File: config.mk
export PLATFORM = asap7
export DESIGN_NAME = fdiv_ctrl_flat
export DESIGN_NICKNAME = d
export VERILOG_FILES = /design/src/rtl/fdiv_ctrl_if.sv /design/src/rtl/fdiv_ctrl.sv /design/src/flat_wrapper.sv
export SDC_FILE = /design/constraint.sdc
export NUM_CORES = 1
export LEC_CHECK = 0
export ABC_AREA = 0
export ABC_CLOCK_PERIOD_IN_PS = 560
export BUFFER_PORTS_ARGS = -buffer_cell BUFx3_ASAP7_75t_R
export CAP_MARGIN = 0
export CELL_PAD_IN_SITES_DETAIL_PLACEMENT = 1
export CELL_PAD_IN_SITES_GLOBAL_PLACEMENT = 2
export CORE_UTILIZATION = 30
export CORNER = WC
export DETAILED_ROUTE_END_ITERATION = 6
export PLACE_DENSITY_LB_ADDON = 0.2
export SETUP_SLACK_MARGIN = 50.0
export SLEW_MARGIN = 20
export SYNTH_ARGS = -nofsm -noshare
export SYNTH_HDL_FRONTEND = slang
export SYNTH_SLANG_ARGS = --single-unit
File: constraint.sdc
# times in ps, capacitances in fF
create_clock -name clk -period 560 [get_ports clk]
set_input_delay 84 -clock clk [delete_from_list [all_inputs] [get_ports clk]]
set_output_delay 84 -clock clk [all_outputs]
set_load 2 [all_outputs]
File: src/rtl/fdiv_ctrl_if.sv
// Core-side request/response channel of the fdiv controller.
// The master modport is the core; the slave modport is the controller.
interface fdiv_ctrl_if #(
  parameter int unsigned TAG_W = 5
) ();
  logic             req_valid;
  logic             req_ready;
  logic [31:0]      req_x1;
  logic [31:0]      req_x2;
  logic [TAG_W-1:0] req_tag;
  logic             rsp_valid;
  logic             rsp_ready;
  logic [31:0]      rsp_y;
  logic [TAG_W-1:0] rsp_tag;

  modport master (
    output req_valid, req_x1, req_x2, req_tag, rsp_ready,
    input  req_ready, rsp_valid, rsp_y, rsp_tag
  );

  modport slave (
    input  req_valid, req_x1, req_x2, req_tag, rsp_ready,
    output req_ready, rsp_valid, rsp_y, rsp_tag
  );
endinterface

File: src/rtl/fdiv_ctrl.sv
// Requester-side controller for the fixed-latency fdiv pipeline: issues operands, tracks
// in-flight ops in a tag shift register and queues results in a credit-limited FIFO.
module fdiv_ctrl #(
  parameter int unsigned LATENCY    = 4,
  parameter int unsigned TAG_W      = 5,
  parameter int unsigned FIFO_DEPTH = 4
) (
  input  logic        clk,
  input  logic        rstn,
  fdiv_ctrl_if.slave  bus,
  output logic [31:0] div_x1,
  output logic [31:0] div_x2,
  input  logic [31:0] div_y,
  output logic        busy
);

  localparam int unsigned PtrW  = $clog2(FIFO_DEPTH);
  localparam int unsigned CntW  = $clog2(FIFO_DEPTH + 1);
  localparam int unsigned InflW = $clog2(LATENCY + 1);

  logic [LATENCY-1:0] stg_vld_q, stg_vld_d;
  logic [TAG_W-1:0]   stg_tag_q [LATENCY];
  logic [TAG_W-1:0]   stg_tag_d [LATENCY];

  logic [31:0]        fifo_y_q   [FIFO_DEPTH];
  logic [TAG_W-1:0]   fifo_tag_q [FIFO_DEPTH];
  logic [PtrW-1:0]    wr_ptr_q, wr_ptr_d;
  logic [PtrW-1:0]    rd_ptr_q, rd_ptr_d, rd_nxt;
  logic [CntW-1:0]    occ_q, occ_d;

  logic [31:0]        rsp_y_q, rsp_y_d;
  logic [TAG_W-1:0]   rsp_tag_q, rsp_tag_d;

  logic [InflW-1:0]   inflight;
  logic [31:0]        credits_used;
  logic               req_ready;
  logic               rsp_valid;
  logic               fire;
  logic               push;
  logic               pop;

  assign div_x1 = bus.req_x1;
  assign div_x2 = bus.req_x2;

  always_comb begin
    inflight = '0;
    for (int i = 0; i < LATENCY; i++) begin
      inflight = inflight + InflW'(stg_vld_q[i]);
    end
  end

  // Every issued op holds a credit until its result is popped, so the FIFO can never overflow.
  assign credits_used = 32'(inflight) + 32'(occ_q);
  assign req_ready    = rstn && (credits_used < FIFO_DEPTH);
  assign rsp_valid    = rstn && (occ_q != '0);
  assign busy         = rstn && ((inflight != '0) || (occ_q != '0));

  assign fire = bus.req_valid && req_ready;
  assign push = stg_vld_q[LATENCY-1];
  assign pop  = rsp_valid && bus.rsp_ready;

  assign bus.req_ready = req_ready;
  assign bus.rsp_valid = rsp_valid;
  assign bus.rsp_y     = rsp_y_q;
  assign bus.rsp_tag   = rsp_tag_q;

  always_comb begin
    stg_vld_d    = stg_vld_q;
    stg_tag_d    = stg_tag_q;
    stg_vld_d[0] = fire;
    stg_tag_d[0] = bus.req_tag;
    for (int i = 1; i < LATENCY; i++) begin
      stg_vld_d[i] = stg_vld_q[i-1];
      stg_tag_d[i] = stg_tag_q[i-1];
    end
  end

  assign rd_nxt = rd_ptr_q + PtrW'(1);

  always_comb begin
    wr_ptr_d = push ? wr_ptr_q + PtrW'(1) : wr_ptr_q;
    rd_ptr_d = pop ? rd_nxt : rd_ptr_q;
    occ_d    = occ_q;
    case ({push, pop})
      2'b10:   occ_d = occ_q + CntW'(1);
      2'b01:   occ_d = occ_q - CntW'(1);
      default: occ_d = occ_q;
    endcase
  end

  // Head registers only move when the head entry changes, so they hold the last value when empty.
  always_comb begin
    rsp_y_d   = rsp_y_q;
    rsp_tag_d = rsp_tag_q;
    if (push && ((occ_q == '0) || (pop && (occ_q == CntW'(1))))) begin
      rsp_y_d   = div_y;
      rsp_tag_d = stg_tag_q[LATENCY-1];
    end else if (pop && (occ_q > CntW'(1))) begin
      rsp_y_d   = fifo_y_q[rd_nxt];
      rsp_tag_d = fifo_tag_q[rd_nxt];
    end
  end

  always_ff @(posedge clk) begin
    if (!rstn) begin
      stg_vld_q <= '0;
      for (int i = 0; i < LATENCY; i++) begin
        stg_tag_q[i] <= '0;
      end
      wr_ptr_q  <= '0;
      rd_ptr_q  <= '0;
      occ_q     <= '0;
      rsp_y_q   <= '0;
      rsp_tag_q <= '0;
    end else begin
      stg_vld_q <= stg_vld_d;
      stg_tag_q <= stg_tag_d;
      wr_ptr_q  <= wr_ptr_d;
      rd_ptr_q  <= rd_ptr_d;
      occ_q     <= occ_d;
      rsp_y_q   <= rsp_y_d;
      rsp_tag_q <= rsp_tag_d;
    end
  end

  always_ff @(posedge clk) begin
    if (rstn && push) begin
      fifo_y_q[wr_ptr_q]   <= div_y;
      fifo_tag_q[wr_ptr_q] <= stg_tag_q[LATENCY-1];
    end
  end

  a_no_push_when_full: assert property (@(posedge clk) disable iff (!rstn)
    !(push && (occ_q == CntW'(FIFO_DEPTH))));

  a_credit_bound: assert property (@(posedge clk) disable iff (!rstn)
    credits_used <= FIFO_DEPTH);

endmodule

File: src/flat_wrapper.sv
// flat-port wrapper written by rule: the top's interface ports become plain ports
module fdiv_ctrl_flat 
#(
  parameter int unsigned LATENCY    = 4,
  parameter int unsigned TAG_W      = 5,
  parameter int unsigned FIFO_DEPTH = 4
)
  (clk, rstn, div_x1, div_x2, div_y, busy, bus_req_valid, bus_req_x1, bus_req_x2, bus_req_tag, bus_rsp_ready, bus_req_ready, bus_rsp_valid, bus_rsp_y, bus_rsp_tag);
  fdiv_ctrl_if #(.TAG_W(TAG_W)) bus_i ();
  input  logic clk;
  input  logic rstn;
  output logic [31:0] div_x1;
  output logic [31:0] div_x2;
  input  logic [31:0] div_y;
  output logic busy;
  input wire logic [$bits(bus_i.req_valid)-1:0] bus_req_valid;
  input wire logic [$bits(bus_i.req_x1)-1:0] bus_req_x1;
  input wire logic [$bits(bus_i.req_x2)-1:0] bus_req_x2;
  input wire logic [$bits(bus_i.req_tag)-1:0] bus_req_tag;
  input wire logic [$bits(bus_i.rsp_ready)-1:0] bus_rsp_ready;
  output wire logic [$bits(bus_i.req_ready)-1:0] bus_req_ready;
  output wire logic [$bits(bus_i.rsp_valid)-1:0] bus_rsp_valid;
  output wire logic [$bits(bus_i.rsp_y)-1:0] bus_rsp_y;
  output wire logic [$bits(bus_i.rsp_tag)-1:0] bus_rsp_tag;
  assign bus_i.req_valid = bus_req_valid;
  assign bus_i.req_x1 = bus_req_x1;
  assign bus_i.req_x2 = bus_req_x2;
  assign bus_i.req_tag = bus_req_tag;
  assign bus_i.rsp_ready = bus_rsp_ready;
  assign bus_req_ready = bus_i.req_ready;
  assign bus_rsp_valid = bus_i.rsp_valid;
  assign bus_rsp_y = bus_i.rsp_y;
  assign bus_rsp_tag = bus_i.rsp_tag;
  fdiv_ctrl #(.LATENCY(LATENCY), .TAG_W(TAG_W), .FIFO_DEPTH(FIFO_DEPTH)) u_core (.clk(clk), .rstn(rstn), .bus(bus_i), .div_x1(div_x1), .div_x2(div_x2), .div_y(div_y), .busy(busy));
endmodule
==> Word-level counts from Yosys, hierarchy flattened <==
Memory sizes are Yosys's and may differ from the RTL's.
Index checks and enable logic that the tools add are counted.
{ "classes": {"add_sub_neg": 8, "muxes": 7, "n_div": 0, "reduce_logical": 16, "magnitude_cmp": 2, "eq_ne": 3, "mul": 0, "n_shift": 0, "bitwise": 0} }
{ "op_table": {"columns": ["cell", "count"], "rows": [
  ["2-to-1 mux 32 bit", 2],
  ["less-than comparator 32 x 3 -> 1 bit, second input constant", 1],
  ["2-to-1 mux 5 bit", 2],
  ["logical AND 1 bit", 9],
  ["adder 3 x 1 -> 3 bit", 2],
  ["one-hot mux 3 bit (2 select lines)", 1],
  ["nonzero test 3 bit", 2],
  ["adder 2 x 1 -> 2 bit, second input constant", 2],
  ["adder 3 x 3 -> 4 bit", 1],
  ["nonzero test 2 bit", 2],
  ["adder 3 x 1 -> 3 bit, second input constant", 1],
  ["equality test 3 x 1 -> 1 bit, second input constant", 1],
  ["greater-than comparator 3 x 1 -> 1 bit, second input constant", 1],
  ["logical NOT 3 bit", 1],
  ["subtractor 3 x 1 -> 3 bit, second input constant", 1],
  ["adder 1 x 1 -> 2 bit", 1],
  ["equality test 2 x 1 -> 1 bit, second input constant", 1],
  ["equality test 2 bit, second input constant", 1],
  ["logical OR 1 bit", 2],
  ["2-to-1 mux 1 bit", 2]
]} }
{ "word_totals": {"out_inout_bits": 104, "word_cells": 48, "reg_bits": 68, "mem_count": 2, "romBits": 0, "latch_bits": 0, "mem_bits_rw": 148} }
{ "mem_list": {"columns": ["memory", "words", "width", "read_ports", "rd_ports_with_merged_regs", "write_ports", "line", "source"], "rows": [
  ["u_core.fifo_y_q", 4, 32, 1, 0, 1, "fdiv_ctrl.sv:25", "logic [31:0] fifo_y_q [FIFO_DEPTH];"],
  ["u_core.fifo_tag_q", 4, 5, 1, 0, 1, "fdiv_ctrl.sv:26", "logic [TAG_W-1:0] fifo_tag_q [FIFO_DEPTH];"]
]} }

==> Logic depth before layout (Yosys ltp) <==
{ "depth": {"depth_word": 7, "ltp_mapped": 7, "mapped_depth_nobuf": 6} }

==> Worst setup path after synthesis <==
No wires, ideal clock.
{ "synth_path": {"path_type": "flip-flop to output port", "startpoint": "register u_core.stg_vld_q[3]", "endpoint": "output bus_req_ready", "setup_slack_ps": 79.8, "arrival_time_ps": 396.2, "path_buffers": 1, "stages_incl_launch_ff": 7, "required_time_ps": 476.0, "cell_sequence": "DFFHQNx1 > BUFx6f > INVx5 > FAx1 > XNOR2x2 > OA21x2 > OA21x2"} }
{ "synth_via": {"elab_chain_cells": 4} }
{ "synth_rtl": {"columns": ["item", "line", "source"], "rows": [
  ["from (decl)", "fdiv_ctrl.sv:21", "logic [LATENCY-1:0] stg_vld_q, stg_vld_d;"],
  ["from (signal assigned)", "fdiv_ctrl.sv:116", "stg_vld_q <= stg_vld_d;"],
  ["adder 3 x 1 -> 3 bit", "fdiv_ctrl.sv:48", "inflight = inflight + InflW'(stg_vld_q[i]);"],
  ["adder 3 x 3 -> 4 bit", "fdiv_ctrl.sv:53", "assign credits_used = 32'(inflight) + 32'(occ_q);"],
  ["less-than comparator 32 x 3 -> 1 bit", "fdiv_ctrl.sv:54", "assign req_ready = rstn && (credits_used < FIFO_DEPTH);"],
  ["logical AND 1 bit", "fdiv_ctrl.sv:54", null],
  ["to (decl)", "flat_wrapper.sv:21", "output wire logic [$bits(bus_i.req_ready)-1:0] bus_req_ready;"]
]} }
No other way between the ends.

==> Worst setup path in the final report <==
Ends and elaborated chain as after synthesis.

==> flow_results.xml <==
<?xml version="1.0" encoding="UTF-8"?>
<metrics>
  <group name="outcome">
    <metric name="status" unit="">finished with violations</metric>
    <metric name="violations_in_the_final_reports" unit="">setup timing</metric>
  </group>
  <group name="timing">
    <metric name="max_slew.worst_pin.slew" unit="ps">234</metric>
    <metric name="timing.slew.headroom" unit="%">26.8</metric>
    <metric name="final.setup.tns" unit="ps">-17.1</metric>
    <metric name="max_freq" unit="MHz">1730</metric>
    <metric name="final.hold.worst_slack" unit="ps">6.17</metric>
    <metric name="postLayoutSetupSlackWorst" unit="ps">-17.1</metric>
    <metric name="period_minus_slack" unit="ps">577</metric>
    <metric name="final.setup_skew" unit="ps">11.8</metric>
    <metric name="drv_slew" unit="">0</metric>
    <metric name="final_min_period_over_clock_period" unit="%">103</metric>
    <metric name="setup_viol" unit="">1</metric>
    <metric name="rsz_0062_raised_after_global_routing" unit="">true</metric>
    <metric name="hold_viol" unit="">0</metric>
  </group>
  <group name="power_and_ir_drop">
    <metric name="peak_supply_drop" unit="uV">3060</metric>
    <metric name="cellPowerDensity" unit="nW/um^2">4970</metric>
    <metric name="combinationalPowerShare" unit="%">8.7</metric>
    <metric name="p_leak" unit="uW">2.18</metric>
    <metric name="power.share.sequential" unit="%">52.0</metric>
    <metric name="internal_power" unit="uW">604</metric>
    <metric name="power.switching_fraction" unit="%">22.2</metric>
    <metric name="power.share.clock" unit="%">39.3</metric>
    <metric name="switching_power" unit="uW">173</metric>
  </group>
  <group name="floorplan">
    <metric name="fp.dieH" unit="um">24.1</metric>
    <metric name="dieWidth" unit="um">24.1</metric>
    <metric name="dieArea" unit="um^2">583</metric>
    <metric name="ioPinCount" unit="">209</metric>
    <metric name="floorplan.rows" unit="">81</metric>
    <metric name="placeableCoreArea" unit="um^2">483</metric>
    <metric name="initial_core_util" unit="%">30.5</metric>
  </group>
  <group name="logic_synthesis">
    <metric name="post-synth-top-area-fraction" unit="%">42.8</metric>
    <metric name="netlist_top_cells_area" unit="">DFFHQNx1 (43%), AO21x1 (8.3%), NOR2x1 (7.0%)</metric>
    <metric name="synth.most_common_cell" unit="">DFFHQNx1</metric>
    <metric name="ys_async_sr_fraction" unit="%">0</metric>
    <metric name="ys_ff_latch" unit="">216</metric>
    <metric name="distinct_cell_type_count_of_the_synthesized_netlist" unit="">37</metric>
    <metric name="synth.top_cells.by_count" unit="">DFFHQNx1 (216), AO21x1 (140), INVx1 (127), NOR2x1 (118), BUFx2 (111)</metric>
    <metric name="synth.net_count" unit="">1272</metric>
    <metric name="seq_area_frac_synth" unit="%">42.8</metric>
    <metric name="synth-main-ff-cell" unit="">DFFHQNx1</metric>
    <metric name="cell_area_after_technology_mapping" unit="um^2">147</metric>
    <metric name="yosysWarnings" unit="">1</metric>
    <metric name="post_synth_inst_count" unit="">1166</metric>
    <metric name="yosys.area.top_type" unit="">DFFHQNx1</metric>
    <metric name="syn-mean-instance-area" unit="um^2">0.126</metric>
  </group>
  <group name="global_route">
    <metric name="groute.layer.m2.usage" unit="%">16.7</metric>
    <metric name="grtUsageTotal" unit="%">6.66</metric>
    <metric name="global_route.overflow_total" unit="">0</metric>
    <metric name="grt_use_m3" unit="%">12.5</metric>
    <metric name="globalRoute.busiestLayer" unit="">M2</metric>
    <metric name="grt_pass1_wl" unit="um">5000</metric>
    <metric name="use_m4" unit="%">1.68</metric>
    <metric name="grt_start_max_net_pins" unit="">75</metric>
    <metric name="first_global_vias" unit="">9107</metric>
  </group>
  <group name="finish">
    <metric name="diodes" unit="">0</metric>
    <metric name="area.growth.synth_to_final" unit="%">6.64</metric>
    <metric name="fillers" unit="">2658</metric>
    <metric name="finalInstanceArea" unit="um^2">157</metric>
    <metric name="layoutNonFillerInstCount" unit="">1343</metric>
    <metric name="drive_above_1_share" unit="%">31.9</metric>
    <metric name="final_nets" unit="">1278</metric>
  </group>
  <group name="detailed_routing">
    <metric name="wl_per_cell" unit="um">2.42</metric>
    <metric name="finalWirelength" unit="um">3240</metric>
    <metric name="detail_route.first_pass.iterations" unit="">4</metric>
    <metric name="via_to_cell_ratio" unit="">7.04</metric>
    <metric name="post-route-drc-count" unit="">0</metric>
    <metric name="final_antenna_net_count" unit="">0</metric>
    <metric name="detailedRoute.firstIterationViolations" unit="">137</metric>
    <metric name="num_vias" unit="">9458</metric>
  </group>
  <group name="placement">
    <metric name="placement.io_buffers" unit="">80</metric>
    <metric name="dpl_cell_area" unit="um^2">147</metric>
    <metric name="detailed_place_hpwl" unit="um">1860</metric>
    <metric name="post-place-ws" unit="ps">41.6</metric>
    <metric name="gp_congestion" unit="">0.509</metric>
    <metric name="post-place-cells" unit="">1274</metric>
  </group>
  <group name="hold_path">
    <metric name="hold_end" unit="">u_core.fifo_y_q[2][19]</metric>
    <metric name="holdPathStages" unit="">2</metric>
    <metric name="worst_hold_startpoint" unit="">div_y[19]</metric>
    <metric name="hold_path_class" unit="">input pin to register</metric>
  </group>
  <group name="clocking">
    <metric name="worst_skew_pair.late_latency" unit="ps">120</metric>
    <metric name="cts_tree" unit="">built</metric>
    <metric name="clockRootBuffer" unit="">BUFx8</metric>
    <metric name="clk_path_buf_depth" unit="">3</metric>
    <metric name="cts.reportedPaths.clkPinSlew" unit="ps">22</metric>
    <metric name="cts.htree.levels" unit="">1</metric>
    <metric name="clock_sinks" unit="">216</metric>
    <metric name="cts_buffers" unit="">15</metric>
  </group>
  <group name="critical_path">
    <metric name="timing.setup.critical_path_class" unit="">register to primary output</metric>
    <metric name="rr_worst_depth" unit="">5</metric>
    <metric name="worstReg2RegEnd" unit="">u_core.fifo_y_q[3][22]</metric>
    <metric name="regToRegSetupSlack" unit="ps">131</metric>
    <metric name="critPathLaunchType" unit="">register</metric>
    <metric name="required" unit="ps">476</metric>
    <metric name="cp-end-kind" unit="">primary output</metric>
    <metric name="timing.critical_path.fanout_max" unit="">4</metric>
    <metric name="timing.critical_path.arrival" unit="ps">493</metric>
    <metric name="worst_r2r_startpoint" unit="">u_core.stg_vld_q[3]</metric>
  </group>
  <group name="flow_run">
    <metric name="drv.max_cap_violation_count" unit="">0</metric>
  </group>
</metrics>
-- layout by cell type, fill, tap and decap left out, types with 2 or more instances in the layout --
cell type    n
BUFx10       5
XNOR2x2      5
BUFx16f     12
OR4x2        2
NOR2x1     118
BUFx3       82
AND2x2      19
INVx2        4
BUFx5        3
DFFHQNx1   215
AND3x1      36
INVx1      123
OAI21x1      2
OA211x2     70
OA21x2      56
OR3x2       25
AO221x2      5
NAND2x1     92
AND4x1      66
OR4x1        2
BUFx8        3
XOR2x2       2
AO21x1     140
BUFx6f       9
OR3x1        7
BUFx4f       4
NOR2x2       2
BUFx2       50
AND4x2       7
-- state kept, by name (all words and copies together) (netlist names) --
register and flops:
u_core.fifo_y_q 128, u_core.bus.rsp_y 32, u_core.fifo_tag_q 20, u_core.stg_tag_d 15
u_core.bus.rsp_tag 5, u_core.stg_tag_q 5, u_core.stg_vld_q 4, u_core.occ_q 3
u_core.rd_ptr_q 2, u_core.wr_ptr_q 2
-- critical path, cell delays in order, from the launching register on --
cell and delay [ps]:
DFFHQNx1 99, INVx5 19, FAx1 58, BUFx3 42
XNOR2x2 53, OA21x2 36, OA21x2 41, BUFx6f 28
-- power by group through the flow --
stage	Clock, uW	Sequential (uW)	Combinational [uW]
after detailed placement	0	416	63.6
final	306	405	67.9
after global placement	0	416	63.5
after floorplan	0	415	60.0
after global routing	326	406	72.7
after CTS	315	405	67.4
-- routing by layer --
metal	part of all wire (%)	vias to the layer above	wire length [um]
M7	0	-	0
M3	44	255	1430
M5	3.7	34	119
M6	0.59	0	19
M4	5.0	162	162
M2	47	5196	1520
M1	-	3811	-
-- cells by family after synthesis --
family,share of synthesized area (%)
AO/OA/AOI/OAI,18.5
adder cells (fa/ha/maj),0.228
flip-flops,42.8
buffers and inverters,13.5
AND/OR/NAND/NOR,24.2
XOR/XNOR,0.763
-- worst max path at each step --
stage / from / end / cells after the start
after floorplan: u_core.stg_vld_q[3] / bus_req_ready / 6
after global placement: u_core.stg_vld_q[3] / bus_req_ready / 6
after detailed placement: u_core.stg_vld_q[3] / bus_req_ready / 6
after CTS: u_core.stg_vld_q[3] / bus_req_ready / 7
after global routing: u_core.stg_vld_q[3] / bus_req_ready / 7
final: u_core.stg_vld_q[3] / bus_req_ready / 7
-- per-stage QoR --
stage	utilization (%)	total power [uW]
floorplan	-	475
detailed placement	30.4	480
global route	32.5	804
CTS	32.2	787
global placement	30.4	480
finish	32.5	779
-- layout make-up --
cell class                 instances  area [um^2]  share of cell area [%]
clock inverter                     1        0.146                  0.0929
clock buffer                      25         6.04                    3.85
timing repair buffer             145         12.8                    8.19
inverter                         129         5.80                    3.70
multi-input combinational        665         64.3                    41.0
tap                              162         4.72                    3.01
sequential                       216         63.0                    40.2
-- timing repair --
item                                    in CTS  in global routing
endpoints found under the hold margin       74                 15
setup buffers                                2                  0
endpoints found under the setup margin       2                  2
pin swaps                                    2                  1
resized for setup                            3                  0
hold buffers                                31                  6
No activity file was read; power rests on OpenSTA's default activity.
